### config.mk
export PLATFORM = ihp-sg13g2
export DESIGN_NAME = control_unit
export DESIGN_NICKNAME = d
export VERILOG_FILES = /design/src/rtl/control_unit.sv
export SDC_FILE = /design/constraint.sdc
export NUM_CORES = 1
export LEC_CHECK = 0
export ABC_AREA = 1
export ABC_CLOCK_PERIOD_IN_PS = 2200
export BUFFER_PORTS_ARGS = -buffer_cell sg13g2_buf_1
export CELL_PAD_IN_SITES_DETAIL_PLACEMENT = 1
export CELL_PAD_IN_SITES_GLOBAL_PLACEMENT = 1
export CORE_AREA = 20 20 83 86
export CTS_CLUSTER_DIAMETER = 50
export DETAILED_ROUTE_END_ITERATION = 12
export DIE_AREA = 0 0 103 106
export GPL_TIMING_DRIVEN = 0
export PLACE_DENSITY_LB_ADDON = 0.1
export SKIP_LAST_GASP = 1
export SLEW_MARGIN = 5
export SYNTH_ARGS = -nofsm -noshare
export SYNTH_HDL_FRONTEND = slang
export SYNTH_SLANG_ARGS = --single-unit
### constraint.sdc
create_clock -name CLK -period 2.2 [get_ports CLK]
set_input_delay 0.11 -clock CLK [delete_from_list [all_inputs] [get_ports CLK]]
set_output_delay 0.11 -clock CLK [all_outputs]
set_load 0.005 [all_outputs]
### src/rtl/control_unit.sv
// control_unit: multicycle RISC-V style main controller.
// A Moore FSM sequences each instruction through its datapath steps; the ALU
// decoder, immediate-format decoder and PC write enable are combinational
// helpers layered on top of the state outputs.
module control_unit (
  input  logic       CLK,
  input  logic       RST,
  input  logic [6:0] OP,
  input  logic [2:0] funct3,
  input  logic       funct7,
  input  logic       Zero,
  output logic       PCWrite,
  output logic       AdrSrc,
  output logic       MemWrite,
  output logic       IRWrite,
  output logic [1:0] ResultSrc,
  output logic [2:0] ALUControl,
  output logic [1:0] ALUSrcA,
  output logic [1:0] ALUSrcB,
  output logic [1:0] ImmSrc,
  output logic       RegWrite
);

  localparam logic [6:0] OP_LW   = 7'b0000011;
  localparam logic [6:0] OP_SW   = 7'b0100011;
  localparam logic [6:0] OP_R    = 7'b0110011;
  localparam logic [6:0] OP_I    = 7'b0010011;
  localparam logic [6:0] OP_JAL  = 7'b1101111;
  localparam logic [6:0] OP_BEQ  = 7'b1100011;

  typedef enum logic [3:0] {
    FETCH    = 4'd0,
    DECODE   = 4'd1,
    MEMADR   = 4'd2,
    MEMREAD  = 4'd3,
    MEMWB    = 4'd4,
    MEMWRITE = 4'd5,
    EXECR    = 4'd6,
    ALUWB    = 4'd7,
    EXECI    = 4'd8,
    JAL      = 4'd9,
    BEQ      = 4'd10
  } state_t;

  state_t     state_r;
  state_t     state_next_s;
  logic [1:0] alu_op_s;
  logic       pc_update_s;
  logic       branch_s;

  // State register; reset pulls the FSM back to FETCH at any time, even mid-instruction.
  always_ff @(posedge CLK or posedge RST) begin
    if (RST) begin
      state_r <= FETCH;
    end else begin
      state_r <= state_next_s;
    end
  end

  // Next-state logic; only the opcode steers branching so funct fields cannot disturb sequencing.
  always_comb begin
    state_next_s = FETCH;
    case (state_r)
      FETCH: state_next_s = DECODE;
      DECODE: begin
        if ((OP == OP_LW) || (OP == OP_SW)) begin
          state_next_s = MEMADR;
        end else if (OP == OP_R) begin
          state_next_s = EXECR;
        end else if (OP == OP_I) begin
          state_next_s = EXECI;
        end else if (OP == OP_JAL) begin
          state_next_s = JAL;
        end else if (OP == OP_BEQ) begin
          state_next_s = BEQ;
        end else begin
          state_next_s = FETCH;
        end
      end
      MEMADR: begin
        if (OP == OP_LW) begin
          state_next_s = MEMREAD;
        end else begin
          state_next_s = MEMWRITE;
        end
      end
      MEMREAD:  state_next_s = MEMWB;
      EXECR:    state_next_s = ALUWB;
      EXECI:    state_next_s = ALUWB;
      JAL:      state_next_s = ALUWB;
      MEMWB:    state_next_s = FETCH;
      MEMWRITE: state_next_s = FETCH;
      ALUWB:    state_next_s = FETCH;
      BEQ:      state_next_s = FETCH;
      default:  state_next_s = FETCH;
    endcase
  end

  // Moore state outputs; everything not driven by a state stays 0, including the unused encodings.
  always_comb begin
    AdrSrc      = 1'b0;
    MemWrite    = 1'b0;
    IRWrite     = 1'b0;
    ResultSrc   = 2'b00;
    ALUSrcA     = 2'b00;
    ALUSrcB     = 2'b00;
    RegWrite    = 1'b0;
    alu_op_s    = 2'b00;
    pc_update_s = 1'b0;
    branch_s    = 1'b0;
    case (state_r)
      FETCH: begin
        IRWrite     = 1'b1;
        ALUSrcB     = 2'b10;
        ResultSrc   = 2'b10;
        pc_update_s = 1'b1;
      end
      DECODE: begin
        ALUSrcA = 2'b01;
        ALUSrcB = 2'b01;
      end
      MEMADR: begin
        ALUSrcA = 2'b10;
        ALUSrcB = 2'b01;
      end
      MEMREAD: begin
        AdrSrc = 1'b1;
      end
      MEMWB: begin
        ResultSrc = 2'b01;
        RegWrite  = 1'b1;
      end
      MEMWRITE: begin
        AdrSrc   = 1'b1;
        MemWrite = 1'b1;
      end
      EXECR: begin
        ALUSrcA  = 2'b10;
        alu_op_s = 2'b10;
      end
      ALUWB: begin
        RegWrite = 1'b1;
      end
      EXECI: begin
        ALUSrcA  = 2'b10;
        ALUSrcB  = 2'b01;
        alu_op_s = 2'b10;
      end
      JAL: begin
        ALUSrcA     = 2'b01;
        ALUSrcB     = 2'b10;
        pc_update_s = 1'b1;
      end
      BEQ: begin
        ALUSrcA  = 2'b10;
        alu_op_s = 2'b01;
        branch_s = 1'b1;
      end
      default: begin
        AdrSrc = 1'b0;
      end
    endcase
  end

  // PC write enable; Zero only matters while a branch is being resolved.
  always_comb begin
    PCWrite = pc_update_s | (branch_s & Zero);
  end

  // Immediate format follows the opcode directly.
  always_comb begin
    ImmSrc = 2'b00;
    case (OP)
      OP_LW:   ImmSrc = 2'b00;
      OP_I:    ImmSrc = 2'b00;
      OP_SW:   ImmSrc = 2'b01;
      OP_BEQ:  ImmSrc = 2'b10;
      OP_JAL:  ImmSrc = 2'b11;
      default: ImmSrc = 2'b00;
    endcase
  end

  // ALU decoder; subtract for R-type only when both OP[5] and funct7 flag it.
  always_comb begin
    ALUControl = 3'b000;
    case (alu_op_s)
      2'b00: ALUControl = 3'b000;
      2'b01: ALUControl = 3'b001;
      2'b10: begin
        case (funct3)
          3'b000: begin
            if (OP[5] & funct7) begin
              ALUControl = 3'b001;
            end else begin
              ALUControl = 3'b000;
            end
          end
          3'b010:  ALUControl = 3'b101;
          3'b110:  ALUControl = 3'b011;
          3'b111:  ALUControl = 3'b010;
          default: ALUControl = 3'b000;
        endcase
      end
      default: ALUControl = 3'b000;
    endcase
  end

endmodule

==> results of run 1 <==
-- final cells by class --
class                   count  area, um^2
fillers                   320        2650
plain buffers               1        7.26
multi-input cells          61         553
repair buffers             29         210
flip-flops and latches      4         196
inverters                  20         125
clock buffers               3        27.2
-- kinds of logic after synthesis --
logic type	after synthesis	share of synthesized area
AO/OA/AOI/OAI	8	0.0864
flip-flops	4	0.222
AND/OR/NAND/NOR	53	0.541
buffers and inverters	21	0.150
-- metal layers --
layer   part of all wire  wire (um)  global-route usage
Metal5                 0          0                   0
Metal4            0.0040         10                   0
Metal3              0.44       1090              0.0500
Metal2              0.56       1390              0.0887
-- cell usage after synthesis, drive strengths merged --
library cell and count:
a21o 1, a21oi 3, and3 1, buf 1, dfrbpq 4, inv 20, nand2 13, nand2b 1
nand3 8, nand3b 1, nor2 22, nor2b 3, nor3 3, o21ai 4, or2 1
-- stage by stage --
| stage | utilization | hold slack (ps) |
|---|---|---|
| 2_1_floorplan | - | 249 |
| 3_3_place_gp | 0.289 | 374 |
| 3_5_place_dp | 0.289 | 382 |
| 4_1_cts | 0.297 | 237 |
| 5_1_grt | 0.297 | 250 |
| 6_report | 0.297 | 234 |
-- worst max-delay path by stage --
stage	slack, ps	from	end	depth (start not counted)
CTS	1150	state_r[3]	ALUControl[2]	7
global placement	1310	state_r[3]	ALUControl[2]	7
floorplan	1500	state_r[2]	ALUControl[2]	6
global route	1030	state_r[2]	ALUControl[2]	7
detailed placement	1300	state_r[3]	ALUControl[2]	7
finish	1180	state_r[2]	ALUControl[2]	7
-- power by group through the flow --
stage	Clock, W	Combinational [W]	Sequential (W)
final	0.0000444	0.000153	0.000124
after global routing	0.0000493	0.000182	0.000126
after CTS	0.0000460	0.000160	0.000125
after detailed placement	0	0.000158	0.000126
after global placement	0	0.000158	0.000126
after floorplan	0	0.0000946	0.000124
==> results.cfg, run 1 <==
[outcome]
outcome = finished, final reports clean

[sta]
fin_crit_ps = 1020
fmaxAchievable_mhz = 978
relSlewSlack = 0.925
setup_viol = 0
finalClockSkew_ps = 3.51
finalWorstSetupSlack_ps = 1180
tightest_slew_ps = 187
hold_viol = 0
finalMaxSlewViolations = 0
final.setup.tns_ps = 0
fin_crit_sh = 0.465
drv_fanout = 0
rsz0062_at_grt = no

[synthesis]
synth_area_leader_cell = dfrbpq_1
yosysSeqAreaShare = 0.222
synth_area_um2 = 882
syn-num-nets = 100
synth_cell_type_count = 19
synth.top_cell.area_share = 0.222
ys_ff_latch = 4
synth.area.top_cells = dfrbpq_1, nor2_2, nor2_1
yosysWarnings = 1
synth.avg_cell_area_um2 = 10.3
syn_inst = 86

[routing]
postRouteAntennaNets = 0
num_vias = 574
viasPerCell = 4.86
wl_per_cell_um = 21.1
drc = 0
drt_first_pass_iters = 4
finalWirelength_um = 2490
drt_iter0_markers = 29

[power]
p_sw_w = 0.000117
power_leakage_nw = 156
power_density_nw_per_um2 = 287
p_sw_frac = 0.363
power_frac_seq = 0.387
intPower_w = 0.000205
clkPwrFrac = 0.138
power_w = 0.000322
ir_drop_uv = 1440
p_comb_frac = 0.475

[final_layout]
reg_top3 = state_r: 4 flops
final_common_cell = buf_1
drive_above_1_share = 0.203
syn_to_final_growth_pct = 27.0
largest_reg_flops = 4
num_antenna_cells = 0
mostFrequentLayoutCells = buf_1, nor2_1, inv_1
final_nets = 134
final_cells = 118
final_cell_area_um2 = 1120
regMostFlops = state_r

[floorplanning]
start_util = 0.234
design.core.area_um2 = 3770
pin_count = 30
die_area_um2 = 10900
rows = 16
tap_cells = 0
die_y_um = 106
die_x_um = 103

[grt]
antenna_found_initial = 0
grt_util_all_layers = 0.0332
grt_max_degree = 5
grt_pass1_wl_um = 3950
grt_pass1_vias = 628
grt-ovfl-total = 0

[placement]
portBuffers = 29
routabilityCongestion = 0.490
pre_cts_ws_ps = 1300
dp.cells = 115
placed_area_um2 = 1090
hpwl_um = 2240

[clock_tree]
numClockSinks = 4
cts_resized = 0
post-cts-setup-buffers = 0
max-clock-path-buffers = 2
clk_latency_ps = 140
ctsHoldBuffers = 0
cts_buffers = 3
cts-htree-levels = 1
cts_tree = built
cts_root_buf = buf_2
clk_pin_slew_ps = 30

[flow_run]
maxCapViolCount = 0

[critical_path]
required_ps = 2090
slowest_stage = dfrbpq_1
crit_type = flop to primary output
crit_fanout = 4
worst_r2r_endpoint = state_r[1]
arrival_ps = 910
ff2ff_path_depth = 5
path_delay_family = simple AND/OR/NAND/NOR gates
r2r_start = state_r[1]
path_cells = inv_1 > nor2_1 > nand2_2 > nand2_2 > nand2b_2 > nor3_1 > buf_1
critPathBufInv = 2
cpPeakStageDelay_ps = 220
start_kind = flop
end_kind = primary output
r2r_setup_slack_ps = 1380
cpMostUsedCell = nand2_2

[worst_hold_path]
hold_path_class = input pin to async pin
(Power assumes the default switching activity.)
==> run 2, diff against run 1 <==
--- a/config.mk
+++ b/config.mk
@@ -6,7 +6,7 @@
 export NUM_CORES = 1
 export LEC_CHECK = 0
 export ABC_AREA = 1
-export ABC_CLOCK_PERIOD_IN_PS = 2200
+export ABC_CLOCK_PERIOD_IN_PS = 900
 export BUFFER_PORTS_ARGS = -buffer_cell sg13g2_buf_1
 export CELL_PAD_IN_SITES_DETAIL_PLACEMENT = 1
 export CELL_PAD_IN_SITES_GLOBAL_PLACEMENT = 1
==> constraint.sdc (replaced) <==
create_clock -name CLK -period 0.9 [get_ports CLK]
set_input_delay 0.045 -clock CLK [delete_from_list [all_inputs] [get_ports CLK]]
set_output_delay 0.045 -clock CLK [all_outputs]
set_load 0.005 [all_outputs]
==> run 2 against run 1 <==
Compared with the run above:
- sequential share of layout area fell by 1.9 points
- register-to-register slack got worse by 1300 ps
- sequential power rose to 2.5 times the previous value
- final area rose by 16%
- worst hold slack got worse by 65 ps
- critical path depth did not move
- clock power rose by 150%
- highest routed layer unchanged
- largest power group unchanged
- combinational power rose to 3.1 times the previous value
- largest cell class unchanged
- count of clock-buffer cells in the layout did not move
- first-iteration DRC count fell by 34%
==> results.cfg, run 2 (same netlist as run 1, synthesis figures left out) <==
[worst_hold_path]
hold_path_class = input pin to async pin

[final_layout]
mostFrequentLayoutCells = buf_1, nor2_2, buf_2
regMostFlops = state_r
final_cells = 132
syn_to_final_growth_pct = 47.3
drive_above_1_share = 0.379
final_nets = 148
final_core_util = 0.344
final_common_cell = buf_1
final_cell_area_um2 = 1300
reg_top3 = state_r: 4 flops
num_antenna_cells = 0
largest_reg_flops = 4

[routing]
drt-metal2-wl_um = 1590
finalWirelength_um = 2740
num_vias = 631
viasPerCell = 4.78
drc = 0
drt_iter0_markers = 19
wl_metal4_um = 7
drt_first_pass_iters = 2
postRouteAntennaNets = 0
dr_wl_metal3_um = 1140
wl_per_cell_um = 20.8

[placement]
placed_area_um2 = 1090
dp.cells = 115
hpwl_um = 2240
portBuffers = 29
routabilityCongestion = 0.490

[clock_tree]
cts_tree = built
cts_root_buf = buf_2
numClockSinks = 4
max-clock-path-buffers = 2
clk_latency_ps = 140
cts_buffers = 3
clk_pin_slew_ps = 30
cts-htree-levels = 1

[floorplanning]
pin_count = 30
tap_cells = 0
start_util = 0.234
die_y_um = 106
die_x_um = 103
die_area_um2 = 10900
design.core.area_um2 = 3770
rows = 16

[critical_path]
arrival_ps = 840
start_kind = flop
required_ps = 850
crit_type = flop to primary output
crit_fanout = 4
end_kind = primary output

[sta]
finalMaxSlewViolations = 0
tightest_slew_ps = 157
fin_crit_sh = 0.985
hold_viol = 0
setup_viol = 0
relSlewSlack = 0.938
fmaxAchievable_mhz = 1130
finalClockSkew_ps = 4.01
rsz0062_at_grt = yes
drv_fanout = 0
fin_crit_ps = 886

[grt]
grt_pass1_vias = 643
grt-ovfl-total = 0
grt_pass1_wl_um = 4030
antenna_found_initial = 0
grt_util_all_layers = 0.0339
grt_max_degree = 5

[outcome]
outcome = finished, final reports clean

[power]
power_density_nw_per_um2 = 686
p_sw_frac = 0.365
ir_drop_uv = 3660
power_frac_seq = 0.352
p_comb_frac = 0.526
clkPwrFrac = 0.122
power_leakage_nw = 145
power_w = 0.000891
p_sw_w = 0.000325
intPower_w = 0.000566

[flow_run]
maxCapViolCount = 0
## run 2: per-layer routing
metal / vias up / share of wire / GRT usage
Metal5: - / 0 / 0
Metal4: 0 / 0.0026 / 0
Metal2: 273 / 0.58 / 0.0906
Metal1: 354 / - / -
Metal3: 4 / 0.42 / 0.0510
## run 2: final cells by class
type,count,area (um^2)
timing repair buffer,43,327
inverter,20,134
fill,317,2470
sequential,4,203
buffer,1,7.26
clock buffer,3,27.2
multi-input combinational,61,601
## run 2: critical path, stage by stage (launching register included)
cell and delay [ps]:
dfrbpq_2 210, buf_1 80, nor2_2 100, inv_2 60, nor2_2 80, inv_2 40, nand3b_1 40, buf_2 80
## run 2: repair_timing
action                                  CTS  global route
resized for setup                         8            18
hold buffers                              0             0
endpoints found under the setup margin    6            10
pin swaps                                 3            13
endpoints found under the hold margin     0             0
setup buffers                             5             9
## run 2: final timing paths
check / startpoint / end / slack, ps / depth (start not counted)
setup / recovery: state_r[1] / ALUSrcB[0] / 10 / 7
hold / removal: RST / state_r[0] / 170 / 2
setup reg to reg: state_r[1] / state_r[2] / 40 / 7
hold reg to reg: state_r[0] / state_r[2] / 450 / 4
max in group asynchronous: RST / state_r[2] / 710 / 2
min in group CLK: OP[5] / state_r[3] / 210 / 4
## run 2: power groups by stage
stage | clock [W] | sequential, W | combinational [W]
6_report | 0.000109 | 0.000314 | 0.000469
5_1_grt | 0.000121 | 0.000318 | 0.000539
4_1_cts | 0.000112 | 0.000314 | 0.000416
3_5_place_dp | 0 | 0.000307 | 0.000387
3_3_place_gp | 0 | 0.000308 | 0.000385
2_1_floorplan | 0 | 0.000303 | 0.000231
## run 2: per-stage QoR
stage | hold WS (ps) | worst slack, ps | TNS (ps)
2_1_floorplan | 119 | 208 | 0
3_3_place_gp | 283 | 54.1 | 0
3_5_place_dp | 292 | 65.2 | 0
4_1_cts | 172 | -3.43 | -3.43
5_1_grt | 185 | -63.1 | -302
6_report | 168 | 13.9 | 0
==> run 3, diff against run 2 <==
--- a/config.mk
+++ b/config.mk
@@ -5,7 +5,7 @@
 export SDC_FILE = /design/constraint.sdc
 export NUM_CORES = 1
 export LEC_CHECK = 0
-export ABC_AREA = 1
+export ABC_AREA = 0
 export ABC_CLOCK_PERIOD_IN_PS = 900
 export BUFFER_PORTS_ARGS = -buffer_cell sg13g2_buf_1
 export CELL_PAD_IN_SITES_DETAIL_PLACEMENT = 1
==> run 3 against run 2 <==
Compared with the run above:
- clock power about the same
- setup slack lost 1.8 ps
- synthesized area increased by 11%
- critical path type unchanged
==> results.cfg, run 3 <==
[outcome]
outcome = finished, final reports clean

[clock_tree]
clk_latency_ps = 140
cts-htree-levels = 1
cts_tree = built
max-clock-path-buffers = 2
clk_pin_slew_ps = 30
numClockSinks = 4
cts_root_buf = buf_2
cts_buffers = 3

[sta]
finalWorstSetupSlack_ps = 12.1
hold_viol = 0
final.setup.tns_ps = 0
finalClockSkew_ps = 1.27
finalMaxSlewViolations = 0
fin_crit_ps = 888
rsz0062_at_grt = yes
fmaxAchievable_mhz = 1130
tightest_slew_ps = 186
setup_viol = 0
relSlewSlack = 0.926
drv_fanout = 0
fin_crit_sh = 0.987

[synthesis]
yosysWarnings = 1
syn_inst = 81
synth_cell_type_count = 29
syn-num-nets = 95
yosysSeqAreaShare = 0.200
synthMuxAreaShare = 0
synth.area.top_cells = dfrbpq_1, nor4_2, a21oi_1
synth-compound-area-share = 0.169
ys_ff_latch = 4
synth_area_um2 = 978
synth-simple-area-share = 0.484
synth.avg_cell_area_um2 = 12.1
synth_ff_type = dfrbpq_1
synthXorXnorAreaFrac = 0.0445
synth.top_cell.area_share = 0.200
synth_most_common_cell = a21oi_1
synth_area_leader_cell = dfrbpq_1
synth_comb_area_leader = simple AND/OR/NAND/NOR gates
synth_commonest_cells = a21oi_1, inv_1, nor2_1

[grt]
grt-ovfl-total = 0
grt_util_all_layers = 0.0412
antenna_found_initial = 0
grt_pass1_vias = 789
grt_pass1_wl_um = 4900
grt_max_degree = 9

[floorplanning]
die_area_um2 = 10900
design.core.area_um2 = 3770
die_y_um = 106
tap_cells = 0
rows = 16
die_x_um = 103
pin_count = 30
start_util = 0.259

[routing]
drc = 0
wl_per_cell_um = 24.0
drt_iter0_markers = 22
num_vias = 724
drt_first_pass_iters = 4
postRouteAntennaNets = 0
viasPerCell = 5.40
finalWirelength_um = 3210

[critical_path]
arrival_ps = 840
crit_fanout = 8
end_kind = primary output
start_kind = flop
required_ps = 850
crit_type = flop to primary output

[power]
power_density_nw_per_um2 = 673
clkPwrFrac = 0.098
p_comb_frac = 0.633
intPower_w = 0.000735
power_frac_seq = 0.269
p_sw_frac = 0.330
ir_drop_uv = 1430
p_sw_w = 0.000363
power_leakage_nw = 130

[final_layout]
reg_top3 = state_r: 4 flops
regMostFlops = state_r
num_antenna_cells = 0
mostFrequentLayoutCells = buf_1, buf_2, buf_8, nor4_2
final_common_cell = buf_1
final_nets = 150
largest_reg_flops = 4
syn_to_final_growth_pct = 66.8
drive_above_1_share = 0.321
final_cell_area_um2 = 1630

[worst_hold_path]
hold_path_class = input pin to async pin

[placement]
hpwl_um = 2480
pre_cts_ws_ps = -111
routabilityCongestion = 0.507
portBuffers = 29
placed_area_um2 = 1220

[flow_run]
maxCapViolCount = 0
==> run 3: cell types whose count changed after synthesis, moves of 3 or more <==
cell,delta
nor4_1,+3
nand2_1,-3
nand2b_1,+3
nor4_2,+5
a21oi_1,+5
nor2_1,-6
nand2_2,-3
nand3_1,-7
inv_1,-6
inv_2,-6
nor2_2,-8
==> run 3: final timing paths <==
check                           start          to  slack [ps]  cells past startpoint
max in group asynchronous         RST  state_r[1]         710                      2
max reg2reg                state_r[3]  state_r[2]          70                      6
min                               RST  state_r[3]         170                      2
min in group CLK                OP[6]  state_r[1]         210                      4
min reg2reg                state_r[0]  state_r[3]         410                      3
max                        state_r[0]  ALUSrcB[0]          10                      7
==> run 3: logic make-up after synthesis <==
logic type                count (synthesis)
AOI/OAI and AO/OA                        17
xor gates and xnor gates                  3
buffers and inverters                    13
DFF                                       4
and+or+nand+nor                          44
==> run 3: what timing repair did <==
action                                  in CTS  in global routing
gates resized for setup                     25                 19
endpoints found under the setup margin      15                 15
hold buffers                                 0                  0
pin swaps                                    4                  8
setup buffers                               11                  9
==> run 3: power by group through the flow <==
| stage | Sequential (W) | Combinational [W] | Clock, W |
|---|---|---|---|
| 3_3_place_gp | 0.000290 | 0.000425 | 0 |
| 5_1_grt | 0.000296 | 0.000752 | 0.000122 |
| 4_1_cts | 0.000291 | 0.000568 | 0.000111 |
| 6_report | 0.000295 | 0.000695 | 0.000108 |
| 2_1_floorplan | 0.000288 | 0.000268 | 0 |
| 3_5_place_dp | 0.000291 | 0.000446 | 0 |
==> run 3: per-layer routing <==
layer   vias to the layer above  routed length [um]  track usage
Metal1                      392                   -            -
Metal2                      330                1860        0.111
Metal3                        2                1340       0.0612
Metal4                        0                   6            0
Metal5                        -                   0            0
==> run 3: stage by stage <==
stage | hold slack, ps | power [W] | std cells | utilization
after floorplan | 117 | 0.000557 | 81 | -
after global placement | 305 | 0.000715 | 110 | 0.315
after detailed placement | 315 | 0.000737 | 114 | 0.323
after CTS | 179 | 0.000969 | 126 | 0.393
after global routing | 183 | 0.00117 | 134 | 0.432
final | 171 | 0.00110 | 134 | 0.432
==> run 3: worst max-delay path, stage by stage, from the launching register on <==
cell and delay (ps):
dfrbpq_1 180, buf_8 80, buf_8 80, buf_16 80, o21ai_1 90, o21ai_1 60, nor2_1 60, buf_1 80
==> run 3: layout make-up <==
type                            instances  area (um^2)
Timing Repair Buffer                   51          499
Clock buffer                            3         27.2
Sequential cell                         4          201
Multi-Input combinational cell         64          740
Buffer                                  5          118
Fill cell                             302         2140
Inverter                                7         45.4
